## src/rtl/mash111_ncl_pkg.sv

```systemverilog
// Shared definitions for the MASH 1-1-1 delta-sigma modulator.
//   Y_MIN / Y_MAX : range of the recombined output y = c1 + (1-z^-1)c2 + (1-z^-1)^2 c3
//   n_fill()      : number of enabled samples before every delay/history tap holds real data
package mash111_ncl_pkg;

    localparam int Y_MIN = -3;
    localparam int Y_MAX = 4;

    // The c1 path is the deepest at 2S registers. The second-order
    // differentiator also needs two samples of c3 history. The output
    // register adds one more stage on top of each of these.
    function automatic int n_fill(input int skew);
        int n;
        n = 2 * skew + 1;
        return (n > 3) ? n : 3;
    endfunction

endpackage

```

## src/rtl/mash111_ncl_delay_line.sv

```systemverilog
// Depth-P_DEPTH, 1-bit enabled shift register with asynchronous active-low reset.
// P_DEPTH = 0 is a combinational passthrough.
//   i_clk   : clock
//   i_rst_n : asynchronous reset, active-low (clears all taps)
//   en      : shift enable
//   din     : serial input
//   dout    : din delayed by P_DEPTH enabled edges
module mash111_ncl_delay_line #(
    parameter int P_DEPTH = 1
) (
    input  logic i_clk,
    input  logic i_rst_n,
    input  logic en,
    input  logic din,
    output logic dout
);

    if (P_DEPTH == 0) begin : g_pass
        logic unused_ctrl;
        assign unused_ctrl = ^{i_clk, i_rst_n, en};
        assign dout = din;
    end else begin : g_shift
        logic [P_DEPTH-1:0] taps;

        always_ff @(posedge i_clk or negedge i_rst_n) begin
            if (!i_rst_n) begin
                taps <= '0;
            end else if (en) begin
                taps[0] <= din;
                for (int i = 1; i < P_DEPTH; i++) begin
                    taps[i] <= taps[i-1];
                end
            end
        end

        assign dout = taps[P_DEPTH-1];
    end

endmodule

```

## src/rtl/mash111_ncl.sv

```systemverilog
// MASH 1-1-1 noise-cancellation / recombination stage.
// Removes the inter-stage pipeline skew of the three accumulator carries, then forms
// y = c1 + (1-z^-1)c2 + (1-z^-1)^2 c3 as a registered signed value in -3..+4.
//   i_clk   : clock
//   i_rst_n : asynchronous reset, active-low
//   i_en    : sample enable; nothing advances while low
//   i_c1    : stage-1 carry (earliest)
//   i_c2    : stage-2 carry (P_STAGE_SKEW cycles behind i_c1)
//   i_c3    : stage-3 carry (2*P_STAGE_SKEW cycles behind i_c1)
//   o_y     : signed modulator output, registered
//   o_valid : o_y was formed from fully primed delay lines and history
module mash111_ncl
    import mash111_ncl_pkg::*;
#(
    parameter int P_STAGE_SKEW = 1,
    parameter int P_OUT_WIDTH  = 4
) (
    input  logic                   i_clk,
    input  logic                   i_rst_n,
    input  logic                   i_en,
    input  logic                   i_c1,
    input  logic                   i_c2,
    input  logic                   i_c3,
    output logic [P_OUT_WIDTH-1:0] o_y,
    output logic                   o_valid
);

    localparam int W      = P_OUT_WIDTH;
    localparam int N_FILL = n_fill(P_STAGE_SKEW);
    localparam int CNT_W  = $clog2(N_FILL + 1);
    localparam logic [CNT_W-1:0] FILL_MAX  = CNT_W'(N_FILL);
    localparam logic [CNT_W-1:0] FILL_LAST = CNT_W'(N_FILL - 1);

    logic a1;
    logic a2;
    logic a3;
    logic a2p;
    logic a3p;
    logic a3pp;
    logic [CNT_W-1:0] fill_cnt;
    logic signed [W-1:0] y_next;

    mash111_ncl_delay_line #(.P_DEPTH(2 * P_STAGE_SKEW)) u_dl_c1 (
        .i_clk   (i_clk),
        .i_rst_n (i_rst_n),
        .en      (i_en),
        .din     (i_c1),
        .dout    (a1)
    );

    mash111_ncl_delay_line #(.P_DEPTH(P_STAGE_SKEW)) u_dl_c2 (
        .i_clk   (i_clk),
        .i_rst_n (i_rst_n),
        .en      (i_en),
        .din     (i_c2),
        .dout    (a2)
    );

    assign a3 = i_c3;

    function automatic logic signed [W-1:0] ext(input logic b);
        return {{(W-1){1'b0}}, b};
    endfunction

    // The range is -3..+4, so a W-bit (W >= 4) wrap-around sum is exact.
    assign y_next = ext(a1) + ext(a2) - ext(a2p)
                  + ext(a3) - (ext(a3p) <<< 1) + ext(a3pp);

    always_ff @(posedge i_clk or negedge i_rst_n) begin
        if (!i_rst_n) begin
            a2p      <= 1'b0;
            a3p      <= 1'b0;
            a3pp     <= 1'b0;
            fill_cnt <= '0;
            o_y      <= '0;
            o_valid  <= 1'b0;
        end else if (i_en) begin
            a2p  <= a2;
            a3p  <= a3;
            a3pp <= a3p;
            o_y  <= y_next;
            if (fill_cnt != FILL_MAX) begin
                fill_cnt <= fill_cnt + CNT_W'(1);
            end
            // The sample consumed on this edge has number fill_cnt+1.
            o_valid <= o_valid | (fill_cnt >= FILL_LAST);
        end
    end

endmodule

```

## config.mk

```make
export PLATFORM = ihp-sg13g2
export DESIGN_NAME = mash111_ncl
export DESIGN_NICKNAME = d
export VERILOG_FILES = /design/src/rtl/mash111_ncl_pkg.sv /design/src/rtl/mash111_ncl_delay_line.sv /design/src/rtl/mash111_ncl.sv
export SDC_FILE = /design/constraint.sdc
export NUM_CORES = 1
export LEC_CHECK = 0
export BUFFER_PORTS_ARGS = -buffer_cell sg13g2_buf_2
export CAP_MARGIN = 20
export CORE_AREA = 20 20 83 86
export DETAILED_ROUTE_END_ITERATION = 7
export DIE_AREA = 0 0 103 106
export SLEW_MARGIN = 20
export SYNTH_ARGS = -nofsm -noshare
export SYNTH_HDL_FRONTEND = slang
export SYNTH_SLANG_ARGS = --single-unit
```

## constraint.sdc

```tcl
create_clock -name i_clk -period 2.1 [get_ports i_clk]
set_input_delay 0.105 -clock i_clk [delete_from_list [all_inputs] [get_ports i_clk]]
set_output_delay 0.105 -clock i_clk [all_outputs]
set_load 0.02 [all_outputs]
```

=== Word level (Yosys, flattened, before mapping) ===
Index checks and enable logic that the tools add are counted.

* Register bits: 13
* Input bits: 6
* Logic and storage cells: 18

* Add/sub/neg operators: 6
* Order comparisons: 1
* Equal/unequal tests: 1
* Bitwise gates (word level): 1
* Reductions and logical operators: 1

{| class="wikitable"
|+ Operator list
! cell !! number
|-
| 3-bit by 2-bit adder with 4-bit output || 1
|-
| 4-bit by 2-bit adder with 4-bit output || 1
|-
| 4-bit by 3-bit subtractor with 4-bit output || 1
|-
| 2-bit by 1-bit subtractor with 3-bit output || 1
|-
| 1-bit by 1-bit adder with 2-bit output || 1
|-
| 2-bit by 1-bit adder with 2-bit output, second input constant || 1
|-
| 2-bit greater-or-equal comparator, second input constant || 1
|-
| 2-bit inequality test, second input constant || 1
|-
| 2-bit AND reduction || 1
|-
| 1-bit OR || 1
|}

=== Depth between registers and ports, before layout ===
Gate-level depths: netlist (run 1).

* Word-level depth: 5
* Gate-level depth with buffers: 6
* Gate-level depth less buffers: 5

=== Hierarchy ===
Synthesis (run 1) repeated with hierarchy kept, for this count alone.

* Cells, all modules: 76
* Area, all modules: 1,353.5 um^2

{| class="wikitable"
|+ By module, submodules not included
! module !! instances !! cells an instance !! area each (um^2)
|-
| mash111_ncl || 1 || 70 || 1,152.1
|-
| mash111_ncl_delay_line (u_dl_c1) || 1 || 4 || 134.3
|-
| mash111_ncl_delay_line (u_dl_c2) || 1 || 2 || 67.1
|}

=== Worst setup path before layout (run 1) ===
No wires, ideal clock.

* Kind: flip-flop to flip-flop
* From: reg a3pp
* To: reg o_y[3]
* Library setup time: 129 ps
* Arrival: 782 ps
* Setup slack: 1,189 ps
* Cell stages (with the launch flop): 6
* Buffers on the path: 0
* Period minus slack after synthesis: 911 ps
* Cell sequence: dfrbpq_1 > nor2_1 > a21o_1 > a21o_1 > a221oi_1 > a21oi_1

* Longest elaborated chain between the ends: 1

{| class="wikitable"
|+ RTL lines
! what !! line !! text
|-
| start: declaration || mash111_ncl.sv:39 || <nowiki>logic a3pp;</nowiki>
|-
| start signal: assignment || mash111_ncl.sv:80 || <nowiki>a3pp <= a3p;</nowiki>
|-
| 4-bit by 2-bit adder with 4-bit output || mash111_ncl.sv:67 || <nowiki>+ ext(a3) - (ext(a3p) <<< 1) + ext(a3pp);</nowiki>
|-
| end signal: assignment || mash111_ncl.sv:81 || <nowiki>o_y <= y_next;</nowiki>
|-
| end: declaration || mash111_ncl.sv:24 || <nowiki>output logic [P_OUT_WIDTH-1:0] o_y,</nowiki>
|}

Every way passes these cells.
A chain may end at the register's enable or synchronous reset.

=== Worst setup path after layout (run 1) ===
* From: reg a2p
* To: reg o_y[1]

* Longest elaborated chain between the ends: 4

{| class="wikitable"
|+ RTL lines
! what !! line !! text
|-
| start: declaration || mash111_ncl.sv:37 || <nowiki>logic a2p;</nowiki>
|-
| start signal: assignment || mash111_ncl.sv:71 || <nowiki>a2p <= 1'b0;</nowiki>
|-
| start signal: assignment || mash111_ncl.sv:78 || <nowiki>a2p <= a2;</nowiki>
|-
| 2-bit by 1-bit subtractor with 3-bit output || mash111_ncl.sv:66 || <nowiki>assign y_next = ext(a1) + ext(a2) - ext(a2p)</nowiki>
|-
| 3-bit by 2-bit adder with 4-bit output || mash111_ncl.sv:67 ||
|-
| 4-bit by 3-bit subtractor with 4-bit output || mash111_ncl.sv:67 ||
|-
| 4-bit by 2-bit adder with 4-bit output || mash111_ncl.sv:67 ||
|}

Every way passes these cells.

==> impl_results.md, run 1 <==
- Status: finished clean
- Initial cell density of the core: 34.2%
- Total wire length: 1.94 mm
- Nets@finish: 97
- Crit path max fanout: 7
- FP Rows: 16
- Final Hold Vio Count: 0
- H-tree depth: 1
- Type of the tightest min-delay check: in2reg
- RSZ-0062 raised after global routing: no
- TritonCTS clock tree: built
- Die ar.: 10,900 sq um
- Max-fanout violation count: 0
- Layout cell share with drive strength beyond 1: 17.8%
- Switching pwr: 126 uW
- DRT Pass-1 Iters: 4
- Clk Latency, worst-skew pair: 0.17 ns
- Vias per cell: 6.00
- Netlist Area Pre-Place: 1290 sq um
- PD cells: 411 nW/um^2
- First-pass GRT wire length: 3.43 mm
- Placer Congestion: 0.500
- CP startpoint kind: flop
- Clock buffer depth: 2
- Core area: 3770 sq um
- Total Power: 578 uW
- Final Cycle Share: 51.4%
- Sequential share of the synthesized area: 49.4%
- Metal2 WL: 952 um
- Slew @ Worst Pin: 0.183 ns
- Synth Area per Inst: 17.2 sq um
- Routed wl Metal3: 954 um
- CP required: 2.17 ns
- Setup ws final: 1.02 ns
- PostCTS Resize Cnt: 0
- Largest net degree at the start of global routing: 9
- Final HPWL DP: 1.51 mm
- Synth Register Bits: 13
- Max-Cap Viols: 0
- Drt initial violations: 23
- Cts bufs inserted: 3
- Crit path DAT: 1.15 ns
- N_taps: 0
- Sw Ratio: 21.7%
- Leak: 0.153 uW
- Post-Place Worst Slack: 1.03 ns
- Die Span Y: 106 um
- IO Port Bufs: 10
- # DRC: 0
- Setup CP Type: reg2reg
- Top achievable clock speed: 926 MHz
- Yosys warnings: 1
- All-Layer GR Usage: 2.86%
- Final design utilization: 37.2%
- Net Count, Synth: 81
- Cell variety after synth: 23
- P&R area growth vs syn: 8.86%
- Aggregate global routing overflow: 0
- Clock Sinks: 13
- Reg clk slew, reported paths: 0.08 ns
- Initial antenna violation count: 0
- Vias in the first global route: 562
- FILL cells: 249
- Post-DRT Antenna Nets: 0
- Main synth FF type: dfrbpq_1
- Slew Limit Fails: 0
- Vias: 540
- Comb pwr share: 19.8%
- Internal cell power: 452 uW
- WL per Instance: 21.6 um
- Minimum clock period: 1.08 ns
- Chip width: 103 um
- Final setup fails: 0
- Clk_skew: 0.00297 ns
- Post-CTS Setup Inserts: 0
- TNS Setup: 0 ns
- Boundary Pins: 11
- Clock Tree Root: buf_2
- Clock share of power: 14.1%
- Metal4 wire length: 34 um
- Slew HR: 92.7%
- Gate Count Post-Synth: 75
- Maximum VDD drop: 2950 uV
- Crit. End Element: flop
- Hold Buf Count CTS: 0
- Sequential share of power: 66.1%
- Antenna cell count: 0
-- cells in the final DEF (no fill, tap or decap), drive strengths merged --
| cell type | Yosys | layout |
|---|---|---|
| mux2 | 6 | 6 |
| and2 | 1 | 1 |
| nor2 | 6 | 6 |
| buf | 3 | 17 |
| xor2 | 1 | 1 |
| a221oi | 2 | 2 |
| xnor2 | 3 | 3 |
| a21oi | 4 | 4 |
| nor3 | 3 | 3 |
| nand2 | 6 | 6 |
| nor2b | 2 | 2 |
| dfrbpq | 13 | 13 |
| nand2b | 5 | 5 |
| o21ai | 6 | 6 |
| or2 | 1 | 1 |
| inv | 5 | 6 |
| nand4 | 1 | 1 |
| nand3b | 1 | 1 |
| a22oi | 1 | 1 |
| a21o | 5 | 5 |
-- power by group through the flow --
stage          logic [uW]  registers (uW)  clock network, uW
2_1_floorplan        72.8             398                  0
3_3_place_gp          115             389                  0
3_5_place_dp          116             389                  0
4_1_cts               117             382               85.5
5_1_grt               129             385               93.7
6_report              114             382               81.4
-- critical path, stage by stage (launching register included) --
cell	delay, ns
dfrbpq_1	0.23
buf_1	0.15
nor2b_1	0.13
nor2_1	0.05
a221oi_1	0.19
mux2_1	0.20
nand2_1	0.03
-- final cells by class --
cell class / instances / area, sq um / share of cell area [%]
clock buffer: 3 / 27.2 / 1.94
sequential: 13 / 637 / 45.3
timing repair buffer: 14 / 120 / 8.53
multi-input combinational: 54 / 588 / 41.9
clock inverter: 1 / 5.44 / 0.388
inverter: 5 / 27.2 / 1.94
-- through the flow --
stage | instance area (sq um) | hold WS [ns] | cells
final | 1400 | 0.0849 | 90
after global routing | 1400 | 0.0837 | 90
after CTS | 1400 | 0.0785 | 90
after detailed placement | 1370 | 0.272 | 86
after global placement | 1370 | 0.271 | 86
after floorplan | 1290 | 0.202 | 75
-- flip-flops by register name, indices dropped and copies added (netlist names) --
signal and cells:
a2p 1, fill_cnt 2, u_dl_c2.dout 1, o_valid 1
a3pp 1, o_y 4, a3p 1, u_dl_c1.g_shift.taps 2
-- layer usage --
| metal | GRT usage, % | vias to the layer above | part of all wire (%) |
|---|---|---|---|
| Metal1 | - | 298 | - |
| Metal2 | 6.85 | 233 | 49 |
| Metal3 | 4.87 | 9 | 49 |
| Metal4 | 0 | 0 | 1.8 |
| Metal5 | 0 | - | 0 |
-- Yosys cell counts, types with 2 or more instances --
cell,instances,share of area [%]
a221oi_1,2,2.3
inv_1,5,2.1
nor2_1,6,3.4
nand2b_1,5,3.5
nor3_1,3,2.1
nand2_1,5,2.8
a21oi_1,4,2.8
o21ai_1,6,4.2
nor2b_1,2,1.4
dfrbpq_1,13,49
a21o_1,5,4.9
xnor2_1,3,3.4
buf_1,2,1.1
mux2_1,5,7.0
-- final timing paths --
kind	slack, ns	start	end	cells after the start
setup / recovery	1.02	a2p$_DFFE_PN0P_	o_y[1]$_DFFE_PN0P_	6
hold / removal	0.08	i_c2	u_dl_c2.dout$_DFFE_PN0P_	3
setup reg to reg	1.02	a2p$_DFFE_PN0P_	o_y[1]$_DFFE_PN0P_	6
hold reg to reg	0.30	o_valid$_DFFE_PN0P_	o_valid$_DFFE_PN0P_	1
max in group asynchronous	1.67	i_rst_n	u_dl_c1.g_shift.taps[1]$_DFFE_PN0P_	2
min in group asynchronous	0.17	i_rst_n	o_y[3]$_DFFE_PN0P_	1
-- logic make-up (layout without fill, tap and decap cells) --
kind of cell	Yosys count	count (layout)	share of synthesized area, %
buffers and inverters	8	23	5.06
and+or+nand+nor	26	26	17.4
xor gates and xnor gates	4	4	4.50
muxes	6	6	8.58
DFF	13	13	49.4
AOI/OAI and AO/OA	18	18	15.0
No activity file was read; power rests on OpenSTA's default activity.
==> run 2, diff against run 1 <==
==> constraint.sdc (replaced) <==
create_clock -name i_clk -period 0.9 [get_ports i_clk]
set_input_delay 0.045 -clock i_clk [delete_from_list [all_inputs] [get_ports i_clk]]
set_output_delay 0.045 -clock i_clk [all_outputs]
set_load 0.02 [all_outputs]
==> impl_results.md, run 2 (same netlist as run 1, synthesis figures left out) <==
- IO Port Bufs: 10 (unchanged)
- Clk Latency, worst-skew pair: 0.17 ns (about the same)
- Final setup fails: 1 (was 0)
- Final design utilization: 40.9% (was 37.2%)
- Clock Sinks: 13 (unchanged)
- Max reg flops: 4 (unchanged)
- Cts bufs inserted: 3 (unchanged)
- Internal cell power: 1090 uW (was 452 uW)
- Type of the tightest min-delay check: in2reg (unchanged)
- Most common cell on crit path: mux2_1
- Commonest non-fill, non-tap cell in the layout: buf_1
- CP startpoint kind: flop (unchanged)
- Slew Limit Fails: 0 (unchanged)
- P&R area growth vs syn: 19.7% (was 8.86%)
- First-pass GRT wire length: 3.60 mm (was 3.43 mm)
- PD cells: 899 nW/um^2 (was 411 nW/um^2)
- Clock share of power: 13.4% (was 14.1%)
- Minimum clock period: 0.911 ns (was 1.08 ns)
- Die ar.: 10,900 sq um (unchanged)
- Comb pwr share: 22.2% (was 19.8%)
- Antenna cell count: 0 (unchanged)
- DRT Pass-1 Iters: 4 (unchanged)
- Maximum VDD drop: 11,600 uV (was 2950 uV)
- Final Hold Vio Count: 0 (unchanged)
- Vias: 585 (was 540)
- Total wire length: 2.16 mm (was 1.94 mm)
- Die Span Y: 106 um (unchanged)
- Drt initial violations: 20 (was 23)
- Vias per cell: 5.57 (was 6.00)
- Core area: 3770 sq um (unchanged)
- Nets@finish: 112 (was 97)
- Vias in the first global route: 597 (was 562)
- FP Rows: 16 (unchanged)
- # placed instances: 101 (was 86)
- Failing checks: negative setup slack
- Post-DP Area: 1490 sq um (was 1370 sq um)
- CP required: 0.96 ns (was 2.17 ns)
- Initial cell density of the core: 34.2% (unchanged)
- Status: finished with violations (was finished clean)
- FILL cells: 255 (was 249)
- Post-Place Worst Slack: -0.0133 ns (was 1.03 ns)
- Design Area, Final: 1540 sq um (was 1400 sq um)
- Crit. End Element: flop (unchanged)
- Layout cell share with drive strength beyond 1: 22.9% (was 17.8%)
- Setup CP Type: reg2reg (unchanged)
- Initial antenna violation count: 0 (unchanged)
- TritonCTS clock tree: built (unchanged)
- Largest net degree at the start of global routing: 9 (unchanged)
- Delay-heaviest family, CP: multiplexers (was flip-flops)
- Setup ws final: -0.0111 ns (was 1.02 ns)
- Chip width: 103 um (unchanged)
- H-tree depth: 1 (unchanged)
- Sequential share of power: 64.5% (was 66.1%)
- All-Layer GR Usage: 3.00% (was 2.86%)
- CP max stage cell: dfrbpq_2 (was dfrbpq_1)
- Slew HR: 93.2% (was 92.7%)
- Max-Cap Viols: 0 (unchanged)
- Sw Ratio: 21.5% (was 21.7%)
- Final Cycle Share: 101% (was 51.4%)
- Aggregate global routing overflow: 0 (unchanged)
- Post-DRT Antenna Nets: 0 (unchanged)
- Crit path DAT: 0.98 ns (was 1.15 ns)
- Leak: 0.144 uW (was 0.153 uW)
- Crit path max fanout: 4 (was 7)
- Placer Congestion: 0.497 (was 0.500)
- Max-fanout violation count: 0 (unchanged)
- Top achievable clock speed: 1100 MHz (was 926 MHz)
- Switching pwr: 298 uW (was 126 uW)
- Non-filler cells, final: 105 (was 90)
- WL per Instance: 20.5 um (was 21.6 um)
- Hold Buf Count CTS: 0 (unchanged)
- Clk_skew: 0.00312 ns (was 0.00297 ns)
- Reg clk slew, reported paths: 0.07 ns (was 0.08 ns)
- Most flops, register: o_y (unchanged)
- Slew @ Worst Pin: 0.172 ns (was 0.183 ns)
- # DRC: 0 (unchanged)
- Boundary Pins: 11 (unchanged)
- Max stage delay on crit path: 0.22 ns (was 0.23 ns)
- Commonest cells after routing, fill and taps aside: buf_1 (16), buf_2 (15), dfrbpq_1 (9) (was dfrbpq_1 (13), buf_2 (13), inv_1 (6), nor2_1 (6), o21ai_1 (6))
- CP Buf/Inv Count: 1 (unchanged)
- Clock Tree Root: buf_2 (unchanged)
- Biggest regs: o_y: 4 flops, fill_cnt: 2 flops, u_dl_c1.g_shift.taps: 2 flops (unchanged)
- N_taps: 0 (unchanged)
- Final HPWL DP: 1.74 mm (was 1.51 mm)
- Crit path cell chain: buf_8 -> xor2_1 -> mux2_1 -> o21ai_1 -> mux2_1 -> nand2_1 (was buf_1 -> nor2b_1 -> nor2_1 -> a221oi_1 -> mux2_1 -> nand2_1)
- RSZ-0062 raised after global routing: yes (was no)
- Clock buffer depth: 2 (unchanged)
## run 2: cell types whose count changed in the layout (fill, tap and decap cells not counted), sizes merged
cell	previous run	this run
buf	17	32
## run 2: power by group through the flow
stage	Combinational [uW]	Sequential [uW]	Clock, uW
final	308	895	185
after global routing	342	901	209
after CTS	315	896	193
after detailed placement	304	905	0
after global placement	302	903	0
after floorplan	170	931	0
## run 2: routing by layer
metal | up-vias | routed length (um) | global-route usage, %
Metal2 | 252 | 1160 | 7.26
Metal4 | 0 | 20 | 0
Metal3 | 6 | 979 | 5.04
Metal5 | - | 0 | 0
Metal1 | 327 | - | -
## run 2: timing repair
action,CTS,global route
pin swaps,6,4
resized for setup,5,0
endpoints found under the setup margin,3,4
setup buffers,0,0
## run 2: final timing paths
kind	start	cells past startpoint	to	slack [ns]
min in group asynchronous	i_rst_n	1	u_dl_c2.dout$_DFFE_PN0P_	0.10
max	u_dl_c1.g_shift.taps[1]$_DFFE_PN0P_	6	o_y[1]$_DFFE_PN0P_	-0.01
min reg2reg	fill_cnt[0]$_DFFE_PN0P_	1	fill_cnt[0]$_DFFE_PN0P_	0.30
min	i_c2	3	u_dl_c2.dout$_DFFE_PN0P_	0.04
max reg2reg	u_dl_c1.g_shift.taps[1]$_DFFE_PN0P_	6	o_y[1]$_DFFE_PN0P_	-0.01
max in group asynchronous	i_rst_n	2	o_y[0]$_DFFE_PN0P_	0.59
## run 2: area by class of cell
cell class	instances	area (sq um)	share of cell area, %
multi-input cells	54	591	38.3
inverters	5	27.2	1.76
repair buffers	29	249	16.1
flip-flops and latches	13	644	41.7
clock buffers	3	27.2	1.76
clock inverters	1	5.44	0.353
## run 2: worst reg2reg max path, delay by kind of cell, from the launching register on
family,cells,stage delay [ns]
DFF,1,0.22
buffers and inverters,1,0.08
xor gates and xnor gates,1,0.11
muxes,2,0.26
and+or+nand+nor,1,0.04
AOI/OAI and AO/OA,1,0.10
## run 2: metrics by stage
stage	hold WS (ns)	setup TNS, ns	power (uW)
floorplan	0.142	0	1100
global placement	0.214	-0.0272	1210
detailed placement	0.219	-0.0133	1210
CTS	0.0279	-0.0254	1400
global route	0.0333	-0.132	1450
finish	0.0371	-0.0111	1390
==> run 3, diff against run 2 <==
--- a/config.mk
+++ b/config.mk
@@ -5,11 +5,15 @@
 export SDC_FILE = /design/constraint.sdc
 export NUM_CORES = 1
 export LEC_CHECK = 0
+export ABC_AREA = 1
 export BUFFER_PORTS_ARGS = -buffer_cell sg13g2_buf_2
 export CAP_MARGIN = 20
+export CELL_PAD_IN_SITES_DETAIL_PLACEMENT = 1
+export CELL_PAD_IN_SITES_GLOBAL_PLACEMENT = 1
 export CORE_AREA = 20 20 83 86
 export DETAILED_ROUTE_END_ITERATION = 7
 export DIE_AREA = 0 0 103 106
+export PLACE_DENSITY_LB_ADDON = 0.1
 export SLEW_MARGIN = 20
 export SYNTH_ARGS = -nofsm -noshare
 export SYNTH_HDL_FRONTEND = slang
==> constraint.sdc (replaced) <==
create_clock -name i_clk -period 0.8 [get_ports i_clk]
set_input_delay 0.04 -clock i_clk [delete_from_list [all_inputs] [get_ports i_clk]]
set_output_delay 0.04 -clock i_clk [all_outputs]
set_load 0.02 [all_outputs]
==> impl_results.md, run 3 <==
- WL per Instance: 20.9 um (was 20.5 um)
- Main synth FF type: dfrbpq_1 (unchanged)
- Crit path cell chain: xnor2_1 -> nand2_1 -> nand3_1 -> a21oi_2 -> nand2_1 -> nand2_1 -> nand3_1 -> nand2_1 (was buf_8 -> xor2_1 -> mux2_1 -> o21ai_1 -> mux2_1 -> nand2_1)
- Crit path DAT: 1.04 ns (was 0.98 ns)
- # placed instances: 90 (was 101)
- Final Cycle Share: 121% (was 101%)
- Worst Hold Depth: 3 (unchanged)
- Core area: 3770 sq um (unchanged)
- PD cells: 1060 nW/um^2 (was 899 nW/um^2)
- Crit. End Element: flop (unchanged)
- RSZ-0062 raised after global routing: yes (unchanged)
- Status: finished with violations (unchanged)
- Final HPWL DP: 1.58 mm (was 1.74 mm)
- Crit path max fanout: 6 (was 4)
- CP max stage cell: dfrbpq_2 (unchanged)
- Clock buffer depth: 2 (unchanged)
- Metal2 WL: 1.05 mm (was 1.16 mm)
- Final setup fails: 4 (was 1)
- Chip width: 103 um (unchanged)
- Most common cell on crit path: nand2_1 (was mux2_1)
- Total wire length: 2.00 mm (was 2.16 mm)
- Layout cell share with drive strength beyond 1: 24.0% (was 22.9%)
- Max-Cap Viols: 0 (unchanged)
- Aggregate global routing overflow: 0 (unchanged)
- Delay-heaviest family, CP: simple AND/OR/NAND/NOR gates (was multiplexers)
- Slew @ Worst Pin: 0.165 ns (was 0.172 ns)
- Metal4 wire length: 17 um (was 20 um)
- Initial cell density of the core: 30.7% (was 34.2%)
- Final Hold Vio Count: 0 (unchanged)
- Slew Limit Fails: 0 (unchanged)
- Initial antenna violation count: 0 (unchanged)
- Largest net degree at the start of global routing: 9 (unchanged)
- # DRC: 0 (unchanged)
- Routed wl Metal3: 932 um (was 979 um)
- Drt initial violations: 20 (unchanged)
- Vias: 532 (was 585)
- Max-fanout violation count: 0 (unchanged)
- Die ar.: 10,900 sq um (unchanged)
- Design Area, Final: 1370 sq um (was 1540 sq um)
- Area of the multi-input gates: 448 sq um (was 591 sq um)
- Synth top area cells: dfrbpq_1 (55%), nand2_1 (9.4%), o21ai_1 (6.3%) (was dfrbpq_1 (49%), mux2_1 (7.0%), a21o_1 (4.9%))
- Synth Register Bits: 13 (unchanged)
- Most frequent cell after synthesis: nand2_1 (was dfrbpq_1)
- DRT Pass-1 Iters: 3 (was 4)
- Antenna cell count: 0 (unchanged)
- Yosys top cell by area: dfrbpq_1 (unchanged)
- CP Buf/Inv Count: 0 (was 1)
- Nets@finish: 103 (was 112)
- Max stage delay on crit path: 0.23 ns (was 0.22 ns)
- Die Span Y: 106 um (unchanged)
- Top achievable clock speed: 1030 MHz (was 1100 MHz)
- FF+latch area: 640 sq um (was 644 sq um)
- Hold Buf Count CTS: 0 (unchanged)
- Cell count along the critical path: 8 (was 6)
- Clock Tree Root: buf_2 (unchanged)
- Gate Count Post-Synth: 70 (was 75)
- Most flops, register: o_y (unchanged)
- Netlist Area Pre-Place: 1160 sq um (was 1290 sq um)
- Clk_skew: 0.00352 ns (was 0.00312 ns)
- All-Layer GR Usage: 2.77% (was 3.00%)
- Non-filler cells, final: 96 (was 105)
- Commonest cells in the netlist: nand2_1 (15), dfrbpq_1 (13), o21ai_1 (8) (was dfrbpq_1 (13), nor2_1 (6), o21ai_1 (6))
- Clk Latency, worst-skew pair: 0.18 ns (was 0.17 ns)
- Setup ws final: -0.171 ns (was -0.0111 ns)
- TritonCTS clock tree: built (unchanged)
- Net Count, Synth: 76 (was 81)
- Minimum clock period: 0.971 ns (was 0.911 ns)
- Yosys warnings: 1 (unchanged)
- Vias per cell: 5.54 (was 5.57)
- Maximum VDD drop: 4060 uV (was 11,600 uV)
- Cts bufs inserted: 3 (unchanged)
- Type of the tightest min-delay check: in2reg (unchanged)
- Max reg flops: 4 (unchanged)
- Failing checks: negative setup slack (unchanged)
- Placer Congestion: 0.474 (was 0.497)
- First-pass GRT wire length: 3.23 mm (was 3.60 mm)
- P&R area growth vs syn: 18.3% (was 19.7%)
- Slew HR: 93.4% (was 93.2%)
- Top-area cell type share of the netlist area: 55.0% (was 49.4%)
- FILL cells: 286 (was 255)
- Biggest regs: o_y: 4 flops, fill_cnt: 2 flops, u_dl_c1.g_shift.taps: 2 flops (unchanged)
- TNS Setup: -0.612 ns (was -0.0111 ns)
- Post-DRT Antenna Nets: 0 (unchanged)
- R2R cell count: 8 (was 6)
- Clock Sinks: 13 (unchanged)
- Sequential share of the synthesized area: 55.0% (was 49.4%)
- FP Rows: 16 (unchanged)
- Boundary Pins: 11 (unchanged)
- Post-DP Area: 1320 sq um (was 1490 sq um)
- H-tree depth: 1 (unchanged)
- IO Port Bufs: 10 (unchanged)
- Setup CP Type: reg2reg (unchanged)
- Commonest cells after routing, fill and taps aside: nand2_1 (15), buf_2 (15), buf_1 (12) (was buf_1 (16), buf_2 (15), dfrbpq_1 (9))
- Cell variety after synth: 20 (was 23)
- Vias in the first global route: 574 (was 597)
- Synth Area per Inst: 16.5 sq um (was 17.2 sq um)
- CP required: 0.87 ns (was 0.96 ns)
- Reg clk slew, reported paths: 0.08 ns (was 0.07 ns)
- N_taps: 0 (unchanged)
- CP startpoint kind: flop (unchanged)
- Leak: 0.145 uW (was 0.144 uW)
==> run 3: layout make-up <==
| type | instances | area share (%) |
|---|---|---|
| Sequential cell | 13 | 46.8 |
| Timing Repair Buffer | 24 | 14.3 |
| Inverter | 8 | 3.84 |
| Clock inverter | 1 | 0.397 |
| Multi-Input combinational cell | 47 | 32.7 |
| Clock buffer | 3 | 1.99 |
==> run 3: report_power, final <==
part	internal [uW]	total [uW]	switching, uW
Combinational	114	264	151
Clock	79.4	216	137
Sequential	942	973	31.1
==> run 3: tightest hold or removal path, delay by kind of cell <==
kind / cells / cell delay [ns]
AO/OA/AOI/OAI: 1 / 0.04
buffers and inverters: 1 / 0.06
AND/OR/NAND/NOR: 1 / 0.04
==> run 3: kinds of logic (layout without fill, tap and decap cells) <==
group	count (synthesis)	after routing	share of synthesized area (%)
compound gates	16	16	13.6
xor+xnor	4	4	5.02
buf+inv	10	36	6.27
flops	13	13	55.0
mux	1	1	1.57
simple gates	26	26	18.5
==> run 3: path summary, 6_finish.rpt <==
check	startpoint	end	slack [ns]
max in group asynchronous	i_rst_n	u_dl_c1.g_shift.taps[1]$_DFFE_PN0P_	0.50
max	u_dl_c2.dout$_DFFE_PN0P_	o_y[2]$_DFFE_PN0P_	-0.17
min reg2reg	o_valid$_DFFE_PN0P_	o_valid$_DFFE_PN0P_	0.30
max reg2reg	u_dl_c2.dout$_DFFE_PN0P_	o_y[2]$_DFFE_PN0P_	-0.17
min	i_c2	u_dl_c2.dout$_DFFE_PN0P_	0.03
min in group asynchronous	i_rst_n	fill_cnt[0]$_DFFE_PN0P_	0.10
==> run 3: through the flow <==
| stage | utilization (%) | worst slack (ns) | total power [uW] | hold WS [ns] |
|---|---|---|---|---|
| after floorplan | - | -0.0734 | 1150 | 0.136 |
| after global placement | 35.0 | -0.142 | 1250 | 0.204 |
| after detailed placement | 35.0 | -0.164 | 1260 | 0.218 |
| after CTS | 36.1 | -0.181 | 1480 | 0.0209 |
| after global routing | 36.3 | -0.261 | 1530 | 0.0211 |
| final | 36.3 | -0.171 | 1450 | 0.0300 |
==> run 3: layer usage <==
layer | vias to the layer above | global-route usage [%] | share of wire, %
Metal5 | - | 0 | 0
Metal1 | 288 | - | -
Metal2 | 242 | 6.90 | 53
Metal4 | 0 | 0 | 0.85
Metal3 | 2 | 4.54 | 47
==> run 3: repair_timing <==
item	4_1_cts	5_1_grt
setup buffers	1	1
pin swaps	2	2
endpoints found under the setup margin	4	4
resized for setup	1	0
